This run uses the IHP SG13G2 PDK with a modified .lib file. The gates' delay, capacitance and power values were changed, so the results differ from those of the original IHP SG13G2. The other PDK files (.lef, .gds, wire RC) are unchanged.

`src/rtl/power_avg.sv`:
```
// Streaming |x|^2 power meter for complex samples: either one result per sample
// (mode 0) or one mean per window of 2^ACC_LOG2 samples (mode 1).
module power_avg #(
   parameter int IN_W     = 8,
   parameter int ACC_LOG2 = 2   // legal range 1..8
) (
   input  logic                   clk,
   input  logic                   rst,
   input  logic signed [IN_W-1:0] real_i,
   input  logic signed [IN_W-1:0] imag_i,
   input  logic                   valid_i,
   input  logic                   mode_i,
   input  logic                   clr_i,
   output logic [2*IN_W-1:0]      res_o,
   output logic                   valid_o,
   output logic [ACC_LOG2-1:0]    cnt_o
);

   localparam int RES_W = 2 * IN_W;
   localparam int ACC_W = RES_W + ACC_LOG2;

   // S1: input capture; mode travels with its sample from here on
   logic signed [IN_W-1:0] re1_q, im1_q;
   logic                   mode1_q, vld1_q;

   always_ff @(posedge clk or negedge rst) begin
      if (!rst) begin
         re1_q   <= '0;
         im1_q   <= '0;
         mode1_q <= 1'b0;
         vld1_q  <= 1'b0;
      end else begin
         vld1_q <= valid_i;
         if (valid_i) begin
            re1_q   <= real_i;
            im1_q   <= imag_i;
            mode1_q <= mode_i;
         end
      end
   end

   // S2: full-precision squares; a square always fits the 2*IN_W signed product
   logic signed [RES_W-1:0] re_ext, im_ext, sq_re_d, sq_im_d;
   logic [RES_W-1:0]        sq_re_q, sq_im_q;
   logic                    mode2_q, vld2_q;

   assign re_ext  = {{IN_W{re1_q[IN_W-1]}}, re1_q};
   assign im_ext  = {{IN_W{im1_q[IN_W-1]}}, im1_q};
   assign sq_re_d = re_ext * re_ext;
   assign sq_im_d = im_ext * im_ext;

   always_ff @(posedge clk or negedge rst) begin
      if (!rst) begin
         sq_re_q <= '0;
         sq_im_q <= '0;
         mode2_q <= 1'b0;
         vld2_q  <= 1'b0;
      end else begin
         vld2_q <= vld1_q;
         if (vld1_q) begin
            sq_re_q <= sq_re_d;
            sq_im_q <= sq_im_d;
            mode2_q <= mode1_q;
         end
      end
   end

   // S3: sum, window accumulation and result; the sum peaks at 2^(RES_W-1), so no overflow
   logic [RES_W-1:0]    sum_d;
   logic [ACC_W-1:0]    acc_sum;
   logic [ACC_W-1:0]    acc_q, acc_d;
   logic [ACC_LOG2-1:0] cnt_q, cnt_d;
   logic [RES_W-1:0]    res_q, res_d;
   logic                vout_q, vout_d;

   assign sum_d   = sq_re_q + sq_im_q;
   assign acc_sum = acc_q + {{ACC_LOG2{1'b0}}, sum_d};

   always_comb begin
      acc_d  = acc_q;
      cnt_d  = cnt_q;
      res_d  = res_q;
      vout_d = 1'b0;
      if (vld2_q && !mode2_q) begin
         // instantaneous sample: always emitted, and it abandons any partial window
         res_d  = sum_d;
         vout_d = 1'b1;
         acc_d  = '0;
         cnt_d  = '0;
      end else if (clr_i) begin
         acc_d = '0;
         cnt_d = '0;
      end else if (vld2_q) begin
         if (&cnt_q) begin
            // last sample of the window; dividing by 2^ACC_LOG2 is a plain shift
            res_d  = acc_sum[ACC_W-1:ACC_LOG2];
            vout_d = 1'b1;
            acc_d  = '0;
            cnt_d  = '0;
         end else begin
            acc_d = acc_sum;
            cnt_d = cnt_q + ACC_LOG2'(1);
         end
      end
   end

   always_ff @(posedge clk or negedge rst) begin
      if (!rst) begin
         acc_q  <= '0;
         cnt_q  <= '0;
         res_q  <= '0;
         vout_q <= 1'b0;
      end else begin
         acc_q  <= acc_d;
         cnt_q  <= cnt_d;
         res_q  <= res_d;
         vout_q <= vout_d;
      end
   end

   assign res_o   = res_q;
   assign valid_o = vout_q;
   assign cnt_o   = cnt_q;

endmodule

```
`config.mk`:
```
export PLATFORM = ihp-sg13g2
export DESIGN_NAME = power_avg
export DESIGN_NICKNAME = d
export VERILOG_FILES = /design/src/rtl/power_avg.sv
export SDC_FILE = /design/constraint.sdc
export NUM_CORES = 1
export LEC_CHECK = 0
export ABC_AREA = 1
export ABC_CLOCK_PERIOD_IN_PS = 4050
export BUFFER_PORTS_ARGS = -buffer_cell sg13g2_buf_2
export CAP_MARGIN = 25
export CORE_MARGIN = 25
export CORE_UTILIZATION = 47
export CTS_CLUSTER_SIZE = 8
export DETAILED_ROUTE_END_ITERATION = 10
export LIB_FILES = /design/modified/sg13g2_stdcell_typ_1p20V_25C.lib
export PLACE_DENSITY_LB_ADDON = 0.05
export SETUP_SLACK_MARGIN = 0.1
export SYNTH_ARGS = -nofsm -noshare
export SYNTH_HDL_FRONTEND = slang
export SYNTH_SLANG_ARGS = --single-unit
```
`constraint.sdc`:
```
create_clock -name clk -period 4.05 [get_ports clk]
set_clock_uncertainty 0.15 [all_clocks]
set_input_delay 0.81 -clock clk [delete_from_list [all_inputs] [get_ports clk]]
set_output_delay 0.81 -clock clk [all_outputs]
set_load 0.01 [all_outputs]
```
`ihp-sg13g2_excerpts/config.mk`:
```
# Excerpt of ihp-sg13g2/config.mk
# The design's config.mk overrides what is set with ?=.
export DONT_USE_CELLS += \
sg13g2_lgcp_1 \
sg13g2_sighold \
sg13g2_slgcp_1 \
sg13g2_dfrbp_2
export MIN_ROUTING_LAYER    ?= Metal2
export MAX_ROUTING_LAYER    ?= Metal5
```
`ihp-sg13g2_excerpts/tech.lef`:
```
# Excerpt of ihp-sg13g2/lef/sg13g2_tech.lef
LAYER Metal1
  TYPE ROUTING ;
  DIRECTION HORIZONTAL ;
  PITCH 0.42 ;
  WIDTH 0.16 ;
END Metal1
LAYER Metal2
  TYPE ROUTING ;
  DIRECTION VERTICAL ;
  PITCH 0.48 ;
  WIDTH 0.20 ;
END Metal2
LAYER Metal3
  TYPE ROUTING ;
  DIRECTION HORIZONTAL ;
  PITCH 0.42 ;
  WIDTH 0.20 ;
END Metal3
LAYER Metal4
  TYPE ROUTING ;
  DIRECTION VERTICAL ;
  PITCH 0.48 ;
  WIDTH 0.20 ;
END Metal4
LAYER Metal5
  TYPE ROUTING ;
  DIRECTION HORIZONTAL ;
  PITCH 0.42 ;
  WIDTH 0.20 ;
END Metal5
# Excerpt of ihp-sg13g2/lef/sg13g2_stdcell.lef
SITE CoreSite
  CLASS CORE ;
  SIZE 0.48 BY 3.78 ;
END CoreSite
```
`ihp-sg13g2_excerpts/setRC.tcl`:
```
# Excerpt of ihp-sg13g2/setRC.tcl
# Resistance in kohm and capacitance in pF, per um of wire. Final timing uses extracted values instead.
set_layer_rc -layer Metal2 -resistance 2.53519E-03 -capacitance 1.69121E-04
set_layer_rc -layer Metal3 -resistance 1.54329E-03 -capacitance 1.82832E-04
set_layer_rc -layer Metal4 -resistance 6.31424E-04 -capacitance 1.66454E-04
set_layer_rc -layer Metal5 -resistance 6.84051E-04 -capacitance 8.57431E-05
set_wire_rc -signal -resistance 2.07259E-03 -capacitance 1.73072E-04
set_wire_rc -clock -resistance 2.48603E-03 -capacitance 1.44812E-04
```
`ihp-sg13g2_excerpts/modified/cells.lib`:
```
/* Modified .lib (not the original IHP SG13G2 values) */
/* An excerpt, not the whole library; the values are the modified ones that the flow read. Cells:
   for some kinds of gate, the type with the most instances after synthesis of run 1. It also covers
   part of the worst setup path after synthesis of run 1. Delay tables are given for some arcs of
   that path, cut to the rows and columns near its slews and loads. Where several tables fit an
   arc's edges, the slowest sets its delay; tables that set no delay on this path are left out. The
   other tables are samples, cut to their first index points. Other cells, attributes and tables are
   omitted. */
/* /design/modified/sg13g2_stdcell_typ_1p20V_25C.lib (modified) */
library (sg13g2_stdcell_typ_1p20V_25C) {
  delay_model : table_lookup;
  capacitive_load_unit (1,pf);
  leakage_power_unit : "1pW";
  time_unit : "1ns";
  voltage_unit : "1V";
  nom_voltage : 1.2;
  power_lut_template (POWER_7x7ds1) {
    variable_1 : input_transition_time;
    variable_2 : total_output_net_capacitance;
  }
  lu_table_template (TIMING_DELAY_7x7ds1) {
    variable_1 : input_net_transition;
    variable_2 : total_output_net_capacitance;
  }
  power_lut_template (passive_POWER_7x1ds1) {
    variable_1 : input_transition_time;
  }
  cell (sg13g2_a21oi_1) {
    area : 9.072;
    cell_leakage_power : 67.5414;
    pin (Y) {
      direction : "output";
      function : "!((A1*A2)+B1)";
      internal_power () {
        related_pin : "B1";
        rise_power (POWER_7x7ds1) {
          index_1 ("0.0186, 0.0966, 0.174");
          index_2 ("0.001, 0.0234, 0.039");
          values ( \
            "0.0024914, 0.00298849, 0.00294263", \
            "0.00242536, 0.00271201, 0.00276537", \
            "0.00259645, 0.00262697, 0.00269307" \
          );
        }
      }
    }
    pin (A1) {
      direction : "input";
      capacitance : 0.00247141;
    }
    pin (A2) {
      direction : "input";
      capacitance : 0.00250058;
    }
    pin (B1) {
      direction : "input";
      capacitance : 0.0023602;
    }
  }
  cell (sg13g2_a21oi_2) {
    area : 14.5152;
    pin (Y) {
      direction : "output";
      function : "!((A1*A2)+B1)";
      timing () {
        related_pin : "A1";
        timing_sense : negative_unate;
        timing_type : combinational;
        cell_fall (TIMING_DELAY_7x7ds1) {
          index_1 ("0.0186, 0.0966");
          index_2 ("0.001, 0.0468, 0.078");
          values ( \
            "0.0382602, 0.141647, 0.209695", \
            "0.0675473, 0.1862, 0.254736" \
          );
        }
      }
    }
    pin (A1) {
      direction : "input";
      capacitance : 0.00476669;
    }
    pin (A2) {
      direction : "input";
      capacitance : 0.00498583;
    }
    pin (B1) {
      direction : "input";
      capacitance : 0.00462489;
    }
  }
  cell (sg13g2_and2_1) {
    area : 9.072;
    cell_leakage_power : 81.1899;
    pin (X) {
      direction : "output";
      function : "(A*B)";
      timing () {
        related_pin : "A";
        timing_sense : positive_unate;
        timing_type : combinational;
        cell_rise (TIMING_DELAY_7x7ds1) {
          index_1 ("0.0186, 0.0966");
          index_2 ("0.001, 0.0234");
          values ( \
            "0.0702754, 0.143187", \
            "0.104396, 0.17834" \
          );
        }
      }
    }
    pin (A) {
      direction : "input";
      capacitance : 0.00289852;
    }
    pin (B) {
      direction : "input";
      capacitance : 0.00289118;
    }
  }
  cell (sg13g2_buf_1) {
    area : 7.2576;
    cell_leakage_power : 98.1821;
    pin (X) {
      direction : "output";
      function : "A";
    }
    pin (A) {
      direction : "input";
      capacitance : 0.00226339;
    }
  }
  cell (sg13g2_buf_16) {
    area : 45.36;
    pin (X) {
      direction : "output";
      function : "A";
      timing () {
        related_pin : "A";
        timing_sense : positive_unate;
        timing_type : combinational;
        cell_rise (TIMING_DELAY_7x7ds1) {
          index_1 ("0.0966, 0.174");
          index_2 ("0.001, 0.3744");
          values ( \
            "0.161945, 0.291982", \
            "0.204185, 0.33771" \
          );
        }
      }
    }
    pin (A) {
      direction : "input";
      capacitance : 0.0170499;
    }
  }
  cell (sg13g2_dfrbpq_1) {
    area : 48.9888;
    cell_leakage_power : 490.095;
    pin (Q) {
      direction : "output";
      function : "IQ";
      timing () {
        related_pin : "CLK";
        timing_sense : non_unate;
        timing_type : rising_edge;
        cell_rise (TIMING_DELAY_7x7ds1) {
          index_1 ("0.0186, 0.0966, 0.174");
          index_2 ("0.001, 0.0234");
          values ( \
            "0.161001, 0.228203", \
            "0.199699, 0.267493", \
            "0.226139, 0.293807" \
          );
        }
      }
    }
    pin (CLK) {
      direction : "input";
      capacitance : 0.00268659;
      internal_power () {
        rise_power (passive_POWER_7x1ds1) {
          index_1 ("0.0186, 0.0966, 0.174");
          values ( \
            "0.0162388, 0.0156709, 0.0157097" \
          );
        }
      }
    }
    pin (D) {
      direction : "input";
      capacitance : 0.00137703;
    }
    pin (RESET_B) {
      direction : "input";
      capacitance : 0.00493406;
    }
    ff (IQ,IQN) {
      clear : "RESET_B'";
      clocked_on : "CLK";
      next_state : "D";
    }
  }
  cell (sg13g2_inv_1) {
    area : 5.4432;
    cell_leakage_power : 39.692;
    pin (Y) {
      direction : "output";
      function : "!(A)";
      timing () {
        related_pin : "A";
        timing_sense : negative_unate;
        timing_type : combinational;
        cell_fall (TIMING_DELAY_7x7ds1) {
          index_1 ("0.0186, 0.0966, 0.174");
          index_2 ("0.001, 0.0234");
          values ( \
            "0.023264, 0.0844134", \
            "0.0464305, 0.137884", \
            "0.058976, 0.177717" \
          );
        }
      }
    }
    pin (A) {
      direction : "input";
      capacitance : 0.00235131;
    }
  }
  cell (sg13g2_mux2_1) {
    area : 18.144;
    cell_leakage_power : 211.852;
    pin (X) {
      direction : "output";
      function : "(!S*A0)+(S*A1)";
      timing () {
        related_pin : "A0";
        timing_sense : positive_unate;
        timing_type : combinational;
        cell_rise (TIMING_DELAY_7x7ds1) {
          index_1 ("0.0186, 0.0966, 0.174");
          index_2 ("0.001, 0.0234, 0.039");
          values ( \
            "0.0878716, 0.166418, 0.21579", \
            "0.127371, 0.206288, 0.255768", \
            "0.154251, 0.234161, 0.283799" \
          );
        }
      }
    }
    pin (A0) {
      direction : "input";
      capacitance : 0.00219663;
    }
    pin (A1) {
      direction : "input";
      capacitance : 0.00227884;
    }
    pin (S) {
      direction : "input";
      capacitance : 0.00398974;
    }
  }
  cell (sg13g2_nand2_1) {
    area : 7.2576;
    cell_leakage_power : 75.5584;
    pin (Y) {
      direction : "output";
      function : "!(A*B)";
      timing () {
        related_pin : "A";
        timing_sense : negative_unate;
        timing_type : combinational;
        cell_fall (TIMING_DELAY_7x7ds1) {
          index_1 ("0.0186, 0.0966, 0.174");
          index_2 ("0.001, 0.0234, 0.039");
          values ( \
            "0.0467314, 0.19242, 0.291219", \
            "0.0820434, 0.256678, 0.356774", \
            "0.101948, 0.311857, 0.418795" \
          );
        }
      }
    }
    pin (A) {
      direction : "input";
      capacitance : 0.0024819;
    }
    pin (B) {
      direction : "input";
      capacitance : 0.00256118;
    }
  }
  cell (sg13g2_nor2_1) {
    area : 7.2576;
    cell_leakage_power : 72.1434;
    pin (Y) {
      direction : "output";
      function : "!(A+B)";
    }
    pin (A) {
      direction : "input";
      capacitance : 0.00328393;
    }
    pin (B) {
      direction : "input";
      capacitance : 0.00315258;
    }
  }
  cell (sg13g2_nor2b_2) {
    area : 12.7008;
    pin (Y) {
      direction : "output";
      function : "!(A+!B_N)";
      timing () {
        related_pin : "B_N";
        timing_sense : positive_unate;
        timing_type : combinational;
        cell_fall (TIMING_DELAY_7x7ds1) {
          index_1 ("0.0186, 0.0966, 0.174, 0.3294");
          index_2 ("0.001, 0.0468, 0.078");
          values ( \
            "0.120485, 0.223216, 0.285358", \
            "0.183765, 0.288301, 0.35056", \
            "0.226149, 0.333087, 0.395502", \
            "0.287266, 0.399377, 0.461968" \
          );
        }
      }
    }
    pin (A) {
      direction : "input";
      capacitance : 0.00612538;
    }
    pin (B_N) {
      direction : "input";
      capacitance : 0.00289491;
    }
  }
  cell (sg13g2_o21ai_1) {
    area : 9.072;
    cell_leakage_power : 65.8528;
    pin (Y) {
      direction : "output";
      function : "!((A1+A2)*B1)";
      timing () {
        related_pin : "B1";
        timing_sense : negative_unate;
        timing_type : combinational;
        when : "(!A1 * A2)";
        cell_rise (TIMING_DELAY_7x7ds1) {
          index_1 ("0.0186, 0.0966");
          index_2 ("0.001, 0.0234");
          values ( \
            "0.0285703, 0.113211", \
            "0.0544913, 0.160509" \
          );
        }
      }
      internal_power () {
        related_pin : "B1";
        rise_power (POWER_7x7ds1) {
          index_1 ("0.0186, 0.0966");
          index_2 ("0.001, 0.0234");
          values ( \
            "0.00198506, 0.00258703", \
            "0.00180529, 0.00231037" \
          );
        }
      }
    }
    pin (A1) {
      direction : "input";
      capacitance : 0.00313554;
    }
    pin (A2) {
      direction : "input";
      capacitance : 0.00310676;
    }
    pin (B1) {
      direction : "input";
      capacitance : 0.00298496;
    }
  }
  cell (sg13g2_or2_1) {
    area : 9.072;
    cell_leakage_power : 87.3202;
    pin (X) {
      direction : "output";
      function : "(A+B)";
      timing () {
        related_pin : "A";
        timing_sense : positive_unate;
        timing_type : combinational;
        cell_rise (TIMING_DELAY_7x7ds1) {
          index_1 ("0.0186, 0.0966");
          index_2 ("0.001, 0.0234, 0.039");
          values ( \
            "0.0569304, 0.123564, 0.167432", \
            "0.0944657, 0.161628, 0.205549" \
          );
        }
      }
    }
    pin (A) {
      direction : "input";
      capacitance : 0.00239469;
    }
    pin (B) {
      direction : "input";
      capacitance : 0.00222821;
    }
  }
  cell (sg13g2_xnor2_1) {
    area : 14.5152;
    cell_leakage_power : 186.976;
    pin (Y) {
      direction : "output";
      function : "!(A^B)";
    }
    pin (A) {
      direction : "input";
      capacitance : 0.00444121;
    }
    pin (B) {
      direction : "input";
      capacitance : 0.00401976;
    }
  }
  cell (sg13g2_xor2_1) {
    area : 14.5152;
    pin (X) {
      direction : "output";
      function : "(A^B)";
      timing () {
        related_pin : "B";
        timing_sense : non_unate;
        timing_type : combinational;
        cell_rise (TIMING_DELAY_7x7ds1) {
          index_1 ("0.0186, 0.0966");
          index_2 ("0.001, 0.0234");
          values ( \
            "0.076584, 0.278338", \
            "0.116596, 0.327253" \
          );
        }
      }
    }
    pin (A) {
      direction : "input";
      capacitance : 0.00453876;
    }
    pin (B) {
      direction : "input";
      capacitance : 0.00405713;
    }
  }
}
```
The following results are with the modified .lib, not the original.
======== After elaboration in Yosys (flattened, before gate mapping) ========
Index checks and enable logic that the tools add are counted.
cells by class
  add/sub/neg operators ................... 3
  multipliers ............................. 2
  divide/modulo/power cells ............... 0
  order comparisons ....................... 0
  equal/unequal tests ..................... 1
  shift-type cells ........................ 0
  mux-type cells .......................... 16
  bitwise gates (word level) .............. 0
  reduce and logical (&&, ||, !) cells .... 7
operator list
  operator               number
  $mux W18               4
  $mux W16               4
  $mul A8 B8 Y16         2
  $add A18 B16 Y18       1
  $add A16 B16 Y16       1
  $mux W2                4
  $mux W1                4
  $reduce_bool A2 Y1     2
  $reduce_and A3 Y1      1
  $reduce_bool A3 Y1     1
  $add A2 B1 Y2 const B  1
  $ne A2 B1 Y1 const B   1
  $reduce_and A2 Y1      1
  $logic_and A1 B1 Y1    1
  $logic_not A1 Y1       1
storage, ports and cells
  flip-flop bits (word level) ............. 89
  bits in latches ......................... 0
  RAM bits ................................ 0
  memory bits (read-only) ................. 0
  input bits .............................. 21
  output and inout port bits .............. 19
  logic and storage cells ................. 41
  memories ................................ 0

======== Logic depth before layout (Yosys ltp) ========
Gate-level depths: netlist of run 1.
  word-level depth ........................ 6
  depth in mapped cells ................... 27
  mapped depth without buffers ............ 26

======== Worst setup path before layout of run 1 ========
OpenSTA, ideal clock, no wires.
  path type ............................... register -> register
  from .................................... register re1_q[7]
  to ...................................... register sq_re_q[13]
  setup time .............................. 0.133 ns
  arrival ................................. 2.538 ns
  required time ........................... 3.767 ns
  path slack .............................. 1.229 ns
  stages on the path, launching flop included .. 21
  buffers on the path ..................... 1
  period minus slack after synthesis ...... 2.821 ns
  cells stage by stage .................... dfrbpq_1 buf_16 nand2_2 o21ai_1 nor2_2 nor2_2 xnor2_1 nand2_1 nor2b_2 xor2_1 inv_2 o21ai_1 a21oi_1 o21ai_1 nand2_2 inv_2 o21ai_1 a21oi_2 inv_1 nand2_2 a21oi_2
on the way
  longest elaborated chain between the ends .. 1
ends and longest elaborated chain
  item                    RTL line  source
  from (decl)             23        logic signed [IN_W-1:0] re1_q, im1_q;
  from (signal assigned)  35        re1_q <= real_i;
  $mul A8 B8 Y16          49        assign sq_re_d = re_ext * re_ext;
  to (signal assigned)    61        sq_re_q <= sq_re_d;
  to (decl)               44        logic [RES_W-1:0] sq_re_q, sq_im_q;
No other way between the ends.
A chain may end at the register's enable or synchronous reset.

======== Worst setup path in the final report of run 1 ========
Ends and elaborated chain as after synthesis.

======== Use of the excerpt's cells after synthesis of run 1 ========
instances and area
  cell type                      number  area (um^2)
  a21oi_1                        238     2,159.1
  inv_1                          233     1,268.3
  o21ai_1                        194     1,760.0
  nand2_1                        148     1,074.1
  nor2_1                         142     1,030.6
  dfrbpq_1                       85      4,164.0
  xnor2_1                        65      943.5
  a21oi_2                        26      377.4
  xor2_1                         24      348.4
  and2_1                         21      190.5
  buf_1                          17      123.4
  or2_1                          13      117.9
  nor2b_2                        3       38.1
  mux2_1                         2       36.3
  buf_16                         1       45.4
  types not in the excerpt (20)  197     2,221.7
  all cells                      1,409   15,898.7

======== Cell delays on the worst setup path before layout of run 1 ========
OpenSTA, ideal clock, no wires.
start of the path
  path type ............................... register -> register
  clock arrival at the launching flip-flop .. 0.0000 ns
arcs
  cell type  pins    transitions  slew at the input (ns)  fanout  load (pF)  cell delay (ns)
  dfrbpq_1   CLK->Q  rise->rise   0.0000                  2       0.0221     0.2149
  buf_16     A->X    rise->rise   0.1010                  10      0.0376     0.1771
  nand2_2    B->Y    rise->fall   0.0468                  2       0.0054     0.0808
  o21ai_1    A2->Y   fall->rise   0.0533                  2       0.0091     0.1414
  nor2_2     B->Y    rise->fall   0.1400                  2       0.0082     0.1077
  nor2_2     B->Y    fall->rise   0.0729                  6       0.0180     0.1790
  xnor2_1    B->Y    rise->rise   0.1676                  2       0.0058     0.2045
  nand2_1    A->Y    rise->fall   0.1526                  2       0.0053     0.1352
  nor2b_2    B_N->Y  fall->fall   0.1017                  1       0.0040     0.1934
  xor2_1     B->X    fall->rise   0.0684                  2       0.0099     0.1842
  inv_2      A->Y    rise->fall   0.1925                  2       0.0062     0.0668
  o21ai_1    B1->Y   fall->rise   0.0492                  3       0.0078     0.0669
  a21oi_1    A1->Y   rise->fall   0.1261                  2       0.0056     0.1049
  o21ai_1    A1->Y   fall->rise   0.0742                  3       0.0129     0.1871
  nand2_2    B->Y    rise->fall   0.1779                  2       0.0070     0.1372
  inv_2      A->Y    fall->rise   0.0795                  1       0.0031     0.0399
  o21ai_1    B1->Y   rise->fall   0.0301                  3       0.0097     0.0781
  a21oi_2    A1->Y   fall->rise   0.0924                  2       0.0048     0.0826
  inv_1      A->Y    rise->fall   0.0562                  1       0.0047     0.0470
  nand2_2    B->Y    fall->rise   0.0329                  1       0.0047     0.0537
  a21oi_2    A1->Y   rise->fall   0.0632                  1       0.0014     0.0559
end of the path
  arrival ................................. 2.5384 ns
  required time ........................... 3.7674 ns
  path slack .............................. 1.2290 ns

The following results are with the modified .lib, not the original.
==> impl_metrics.csv, run 1 <==
group,metric,value,unit
run_status,outcome,"complete, but fails checks",
run_status,violations,"fanout limit",
finish,areaGrowthSynthToFinish,6.12,%
power,p_sw,1.48,mW
route,top_layer,"Metal4",
finish,utilization,50.7,%
grt,grt_pass1_vias,8451,
finish,design_area,0.0169,mm^2
synth,synth-seq-area-share,26.2,%
synth,synthMuxAreaShare,0.228,%
route,drtIter0Drc,408,
sta,setup_viol,0,
grt,grt_usage,7.29,%
placement,hpwl,24.6,mm
min_path,hold_path_depth,2,
worst_setup_path,end_kind,"register",
power,swShare,27.9,%
sta,setup_ws,0.588,ns
die,fp.dieH,234,um
power,power.density,314,mW/mm^2
clock_network,cts_buffers,17,
worst_setup_path,required,4.33,ns
grt,overflow,0,
finish,fin_cells,1483,
route,vias_per_cell,5.86,
grt,antenna_found_initial,0,
synth,syn_area,0.0159,mm^2
route,wl_metal4,600,um
finish,diodes,0,
die,die-area,0.0547,mm^2
synth,synth_comb_area_leader,"compound AO/OA/AOI/OAI gates",
synth,synth_top_area_cell,"dfrbpq_1",
synth,synth_cell_types,35,
clock_network,clock_latency,0.57,ns
finish,fin_nets,1495,
clock_network,path_clk_slew,0.06,ns
min_path,worstHoldStart,"cnt_o[1]$_DFFE_PN0P_",
placement,port_buffers,39,
worst_setup_path,cp.arrival,3.74,ns
clock_network,cts_buffer_depth,2,
synth,syn_inst,1409,
worst_setup_path,crit_top_cell,"inv_2",
placement,dp.cells,1455,
clock_network,post_cts_resized,0,
die,die_w,234,um
clock_network,hold_buffers,0,
synth,synth_warnings,1,
sta,period_minus_slack,3.46,ns
power,pwr-share-seq,41.2,%
sta,drv_fanout,1,
finish,final_layout_size_suffix_gt1_share,12.3,%
worst_setup_path,r2r-start,"re1_q[7]$_DFFE_PN0P_",
die,core_area,0.0333,mm^2
sta,rsz0062_at_grt,"false",
route,drt-metal2-wl,15.3,mm
power,intPower,3.82,mW
sta,slew_viol_final,0,
sta,maxSlewHeadroom,77.3,%
route,routed_wl,30.0,mm
die,start_util,47.8,%
min_path,hold_end,"cnt_o[1]$_DFFE_PN0P_",
route,vias,8688,
worst_setup_path,path_max_fanout,8,
placement,gp_congestion,0.491,
sta,hold_viol_final,0,
power,power_frac_comb,38.6,%
grt,grt_max_degree,17,
synth,syn_nets,1430,
power,peakVddDrop,10.2,mV
synth,netlist.area_leader.share,26.2,%
route,wl_metal3,14.1,mm
worst_setup_path,worst-r2r-cell-count,20,
power,clkPwrFrac,20.3,%
power,p_leak,802,nW
finish,fillCellCount,2069,
sta,worstMarginPinSlew,0.569,ns
die,io_pins,40,
worst_setup_path,crit_buf_inv,5,
sta,fmax,289,MHz
die,n_tap_cell,0,
clock_network,cts_root_buf,"buf_8",
placement,placed_cell_area,0.0160,mm^2
sta,setup_tns,0,ns
worst_setup_path,cp_slowest_stage_delay,0.30,ns
clock_network,cts_setup_buffers,0,
worst_setup_path,cp_cell_sequence,"inv_2, buf_1, nor2_1, inv_2, and2_1, nor2_2, xnor2_1, nand2_1, nor2b_2, xor2_1, inv_2, o21ai_1, a21oi_1, o21ai_1, nand2_2, inv_2, o21ai_1, nand3_1, nand2_2, a21oi_2",
clock_network,htreeDepth,4,
synth,synth_compound_area_share,28.8,%
clock_network,clock_sinks,85,
synth,synth_xor_area_share,8.13,%
route,drtPass1Iterations,4,
route,routedWlPerCell,20.2,um
synth,ys_ff_latch,85,
worst_setup_path,slowest_stage,"dfrbpq_1",
placement,place_ws,0.637,ns
route,antenna_left,0,
route,drc,0,
grt,grt_pass1_wl,48.4,mm
worst_setup_path,crit_family,"simple AND/OR/NAND/NOR gates",
job,maxCapViolCount,0,
worst_setup_path,start_kind,"register",
min_path,holdCritPathClass,"reg2reg",
clock_network,tritoncts,"done",
synth,synth-simple-area-share,23.6,%
worst_setup_path,r2r-end,"sq_re_q[13]$_DFFE_PN0P_",
synth,synthTopCellsByArea,"dfrbpq_1, a21oi_1, o21ai_1, inv_1, nand2_1",
die,num_rows,48,
worst_setup_path,reg2reg_slack,0.59,ns
sta,timing.final.crit_share,85.5,%
worst_setup_path,path_class,"reg2reg",
synth,avgSynthCellArea,11.3,um^2
[through the flow]
step | hold WS (ns) | power [mW]
2_1_floorplan | 0.0469 | 3.85
3_3_place_gp | 0.162 | 4.24
3_5_place_dp | 0.163 | 4.26
4_1_cts | 0.181 | 5.33
5_1_grt | 0.199 | 5.64
6_report | 0.178 | 5.30
[synthesized netlist by cell type (all sizes together)]
| cell type | instances |
|---|---|
| a21oi | 264 |
| inv | 263 |
| o21ai | 194 |
| nand2 | 182 |
| nor2 | 161 |
| dfrbpq | 85 |
| xnor2 | 65 |
| buf | 35 |
| a22oi | 24 |
| xor2 | 24 |
| and2 | 21 |
| nand3 | 20 |
| nand2b | 15 |
| or2 | 13 |
| and3 | 10 |
| nor2b | 10 |
| nor3 | 9 |
| or3 | 7 |
| nand3b | 3 |
| a21o | 2 |
| mux2 | 2 |
[cell usage in the layout, fill, tap and decap left out, types with 19 or more instances in the layout]
master | netlist | layout
a21oi_1 | 238 | 238
inv_2 | 19 | 19
buf_1 | 17 | 41
a22oi_1 | 24 | 24
a21oi_2 | 26 | 26
o21ai_1 | 194 | 194
nand2_2 | 34 | 34
xor2_1 | 24 | 24
nor2_2 | 19 | 19
nor2_1 | 142 | 142
nand2_1 | 148 | 148
xnor2_1 | 65 | 65
dfrbpq_1 | 85 | 85
nand3_1 | 20 | 20
buf_2 | 1 | 51
and2_1 | 21 | 21
inv_1 | 233 | 233
[layout make-up]
type | instances | area (um^2) | area share (%)
clock buffer | 28 | 849 | 5.03
inverter | 263 | 1530 | 9.09
multi-input combinational | 1026 | 9670 | 57.3
sequential | 85 | 4160 | 24.7
timing repair buffer | 81 | 660 | 3.91
[power by group through the flow]
stage	registers, mW	clock network, mW	logic, mW
floorplan	2.18	0	1.66
global placement	2.21	0	2.02
detailed placement	2.22	0	2.04
CTS	2.19	1.09	2.05
global route	2.21	1.13	2.30
finish	2.18	1.07	2.04
[how the worst max path moves through the flow]
stage | start | endpoint | slack, ns | cells past startpoint
floorplan | re1_q[7]$_DFFE_PN0P_ | sq_re_q[13]$_DFFE_PN0P_ | 1.23 | 20
global placement | re1_q[7]$_DFFE_PN0P_ | sq_re_q[13]$_DFFE_PN0P_ | 0.79 | 21
CTS | re1_q[7]$_DFFE_PN0P_ | sq_re_q[13]$_DFFE_PN0P_ | 0.60 | 20
global route | im1_q[4]$_DFFE_PN0P_ | sq_im_q[14]$_DFFE_PN0P_ | 0.13 | 24
finish | re1_q[7]$_DFFE_PN0P_ | sq_re_q[13]$_DFFE_PN0P_ | 0.59 | 20
detailed placement | re1_q[7]$_DFFE_PN0P_ | sq_re_q[13]$_DFFE_PN0P_ | 0.64 | 20
[worst reg2reg max path, delay by kind of cell (launching register included)]
| family | cells | stage delay [ns] |
|---|---|---|
| compound gates | 5 | 0.58 |
| xor+xnor | 2 | 0.43 |
| buf+inv | 5 | 0.60 |
| flops | 1 | 0.30 |
| simple gates | 8 | 1.26 |
[metal layers]
layer	vias up	GRT usage (%)
Metal1	4751	-
Metal2	3852	17.0
Metal3	85	12.6
Metal4	0	0
Metal5	-	0
[kinds of logic (layout without fill, tap and decap cells)]
| logic type | count (synthesis) | in the layout |
|---|---|---|
| mux | 2 | 2 |
| flops | 85 | 85 |
| compound gates | 484 | 484 |
| simple gates | 451 | 451 |
| xor+xnor | 89 | 89 |
| buf+inv | 298 | 372 |
[sequential cells by signal (all words and copies together), names as in the netlist]
register	cells
re1_q	8
cnt_o	2
sq_im_q	14
mode1_q	1
vld2_q	1
valid_o	1
sq_re_q	14
acc_q	18
mode2_q	1
res_o	16
vld1_q	1
im1_q	8
Note: power is estimated with default switching activity, not from simulation.
==> run 2, diff against run 1 <==
--- a/config.mk
+++ b/config.mk
@@ -6,15 +6,16 @@
 export NUM_CORES = 1
 export LEC_CHECK = 0
 export ABC_AREA = 1
-export ABC_CLOCK_PERIOD_IN_PS = 4050
 export BUFFER_PORTS_ARGS = -buffer_cell sg13g2_buf_2
 export CAP_MARGIN = 25
+export CORE_ASPECT_RATIO = 0.7
 export CORE_MARGIN = 25
 export CORE_UTILIZATION = 47
 export CTS_CLUSTER_SIZE = 8
 export DETAILED_ROUTE_END_ITERATION = 10
 export LIB_FILES = /design/modified/sg13g2_stdcell_typ_1p20V_25C.lib
 export PLACE_DENSITY_LB_ADDON = 0.05
+export RECOVER_POWER = 25
 export SETUP_SLACK_MARGIN = 0.1
 export SYNTH_ARGS = -nofsm -noshare
 export SYNTH_HDL_FRONTEND = slang
The following results are with the modified .lib, not the original.
==> run 2 against run 1 <==
The run still ends with fanout limit unresolved; wire length is 7.4% higher; first-iteration DRC count fell by 4.9%; highest routed layer unchanged; total power up 1.2%; critical endpoint unchanged; sequential share of layout area hardly changed; fmax up 0.38%; sequential cell count is the same; die area is 0.54% higher.
==> impl_metrics.csv, run 2 (synthesis gave the netlist of run 1 again) <==
group,metric,value,unit
worst_setup_path,start_kind,"register",
route,drc,0,
grt,grt_pass1_wl,52.7,mm
clock_network,cts_root_buf,"buf_8",
clock_network,path_clk_slew,0.06,ns
placement,gp_congestion,0.473,
finish,layout_commonest_cell,"a21oi_1",
sta,fmax,290,MHz
run_status,outcome,"complete, but fails checks",
grt,grt_max_degree,17,
sta,setup_tns,0,ns
min_path,holdCritPathClass,"reg2reg",
die,fp.dieH,204,um
clock_network,hold_buffers,0,
worst_setup_path,path_max_fanout,7,
worst_setup_path,cp.arrival,3.73,ns
finish,seqCellArea,0.00416,mm^2
worst_setup_path,slowest_stage,"buf_1",
die,core_area,0.0332,mm^2
finish,multi_input_area,0.00967,mm^2
sta,rsz0062_at_grt,"false",
die,start_util,47.9,%
clock_network,tritoncts,"done",
power,p_leak,796,nW
grt,antenna_found_initial,0,
sta,worstMarginPinSlew,0.546,ns
worst_setup_path,cp_slowest_stage_delay,0.33,ns
clock_network,htreeDepth,4,
worst_setup_path,path_depth,21,
die,die_w,270,um
finish,largest_register_ffs,18,
placement,placed_cell_area,0.0160,mm^2
worst_setup_path,worst-r2r-cell-count,21,
route,vias_per_cell,5.92,
die,num_rows,40,
die,die-area,0.0550,mm^2
finish,fillCellCount,2070,
sta,setup_viol,0,
route,routed_wl,32.2,mm
run_status,violations,"fanout limit",
clock_network,cts_buffer_depth,2,
route,vias,8774,
worst_setup_path,crit_family,"simple AND/OR/NAND/NOR gates",
sta,drv_fanout,1,
placement,hpwl,26.5,mm
sta,period_minus_slack,3.45,ns
placement,port_buffers,39,
finish,largest_register,"acc_q",
sta,timing.final.crit_share,85.2,%
sta,maxSlewHeadroom,78.2,%
finish,fin_nets,1495,
worst_setup_path,cp_cell_sequence,"buf_1, nand2_2, xor2_1, nand2_2, nand2_2, nand2_1, inv_1, a21oi_1, nand2_1, nor2b_2, xor2_1, inv_2, o21ai_1, a21oi_1, o21ai_1, nand2_2, inv_2, o21ai_1, nand3_1, nand2_2, a21oi_2",
die,n_tap_cell,0,
clock_network,cts_buffers,17,
power,peakVddDrop,7.47,mV
min_path,hold_path_depth,2,
clock_network,clock_sinks,85,
sta,hold_viol_final,0,
min_path,worstHoldStart,"cnt_o[1]$_DFFE_PN0P_",
finish,final_layout_size_suffix_gt1_share,12.1,%
job,maxCapViolCount,0,
clock_network,clock_latency,0.56,ns
clock_network,post_cts_resized,0,
worst_setup_path,crit_buf_inv,4,
finish,design_area,0.0169,mm^2
finish,final_cell_mix,"a21oi_1, inv_1, o21ai_1",
route,drtIter0Drc,388,
worst_setup_path,startpoint,"re1_q[7]$_DFFE_PN0P_",
route,antenna_left,0,
sta,slew_viol_final,0,
worst_setup_path,end_kind,"register",
worst_setup_path,path_class,"reg2reg",
route,routedWlPerCell,21.7,um
finish,diodes,0,
worst_setup_path,r2r-start,"re1_q[7]$_DFFE_PN0P_",
finish,areaGrowthSynthToFinish,6.08,%
finish,utilization,50.9,%
grt,overflow,0,
power,power.density,318,mW/mm^2
worst_setup_path,crit_top_cell,"nand2_2",
route,drtPass1Iterations,5,
grt,grt_pass1_vias,8951,
clock_network,cts_setup_buffers,0,
grt,grt_usage,7.87,%
worst_setup_path,required,4.33,ns
die,io_pins,40,
[run 2: cell count changes in the layout (fill, tap and decap cells not counted)]
cell,change
buf_2,-3
buf_1,+3
[run 2: cell type report]
cell class	instances	area share, %
clock buffer	28	5.03
inverter	263	9.09
multi-input combinational	1026	57.3
sequential	85	24.7
timing repair buffer	81	3.88
[run 2: per-layer routing]
metal	routed length, um	part of all wire, %	track usage [%]
Metal5	0	0	0
Metal4	548	1.7	0.0392
Metal3	15700	49	14.1
Metal2	15900	49	17.7
[run 2: power by group]
part	switching [mW]	total, mW	internal (mW)
clock	0.291	1.08	0.792
combinational	1.14	2.10	0.956
sequential	0.115	2.19	2.07
[run 2: metrics by stage]
step / total power, mW / worst slack, ns / hold WS, ns / cells
3_3_place_gp: 4.27 / 0.739 / 0.162 / 1455
6_report: 5.37 / 0.601 / 0.177 / 1483
3_5_place_dp: 4.30 / 0.642 / 0.165 / 1455
4_1_cts: 5.39 / 0.611 / 0.182 / 1483
2_1_floorplan: 3.85 / 1.23 / 0.0469 / 1409
5_1_grt: 5.69 / 0.202 / 0.197 / 1483
[run 2: path summary, 6_finish.rpt]
check	endpoint	slack [ns]
max in group asynchronous	acc_q[11]$_DFFE_PN0P_	2.06
hold / removal	cnt_o[1]$_DFFE_PN0P_	0.18
min in group asynchronous	sq_re_q[11]$_DFFE_PN0P_	0.67
hold reg to reg	cnt_o[1]$_DFFE_PN0P_	0.18
setup reg to reg	sq_re_q[13]$_DFFE_PN0P_	0.60
setup / recovery	sq_re_q[13]$_DFFE_PN0P_	0.60
[run 2: worst reg2reg max path, stage by stage, from the launching register on]
cell and delay (ns):
dfrbpq_1 0.25, buf_1 0.33, nand2_2 0.19, xor2_1 0.29, nand2_2 0.16, nand2_2 0.09
nand2_1 0.12, inv_1 0.06, a21oi_1 0.05, nand2_1 0.10, nor2b_2 0.21, xor2_1 0.26
inv_2 0.08, o21ai_1 0.08, a21oi_1 0.12, o21ai_1 0.22, nand2_2 0.15, inv_2 0.05
o21ai_1 0.10, nand3_1 0.11, nand2_2 0.09, a21oi_2 0.07
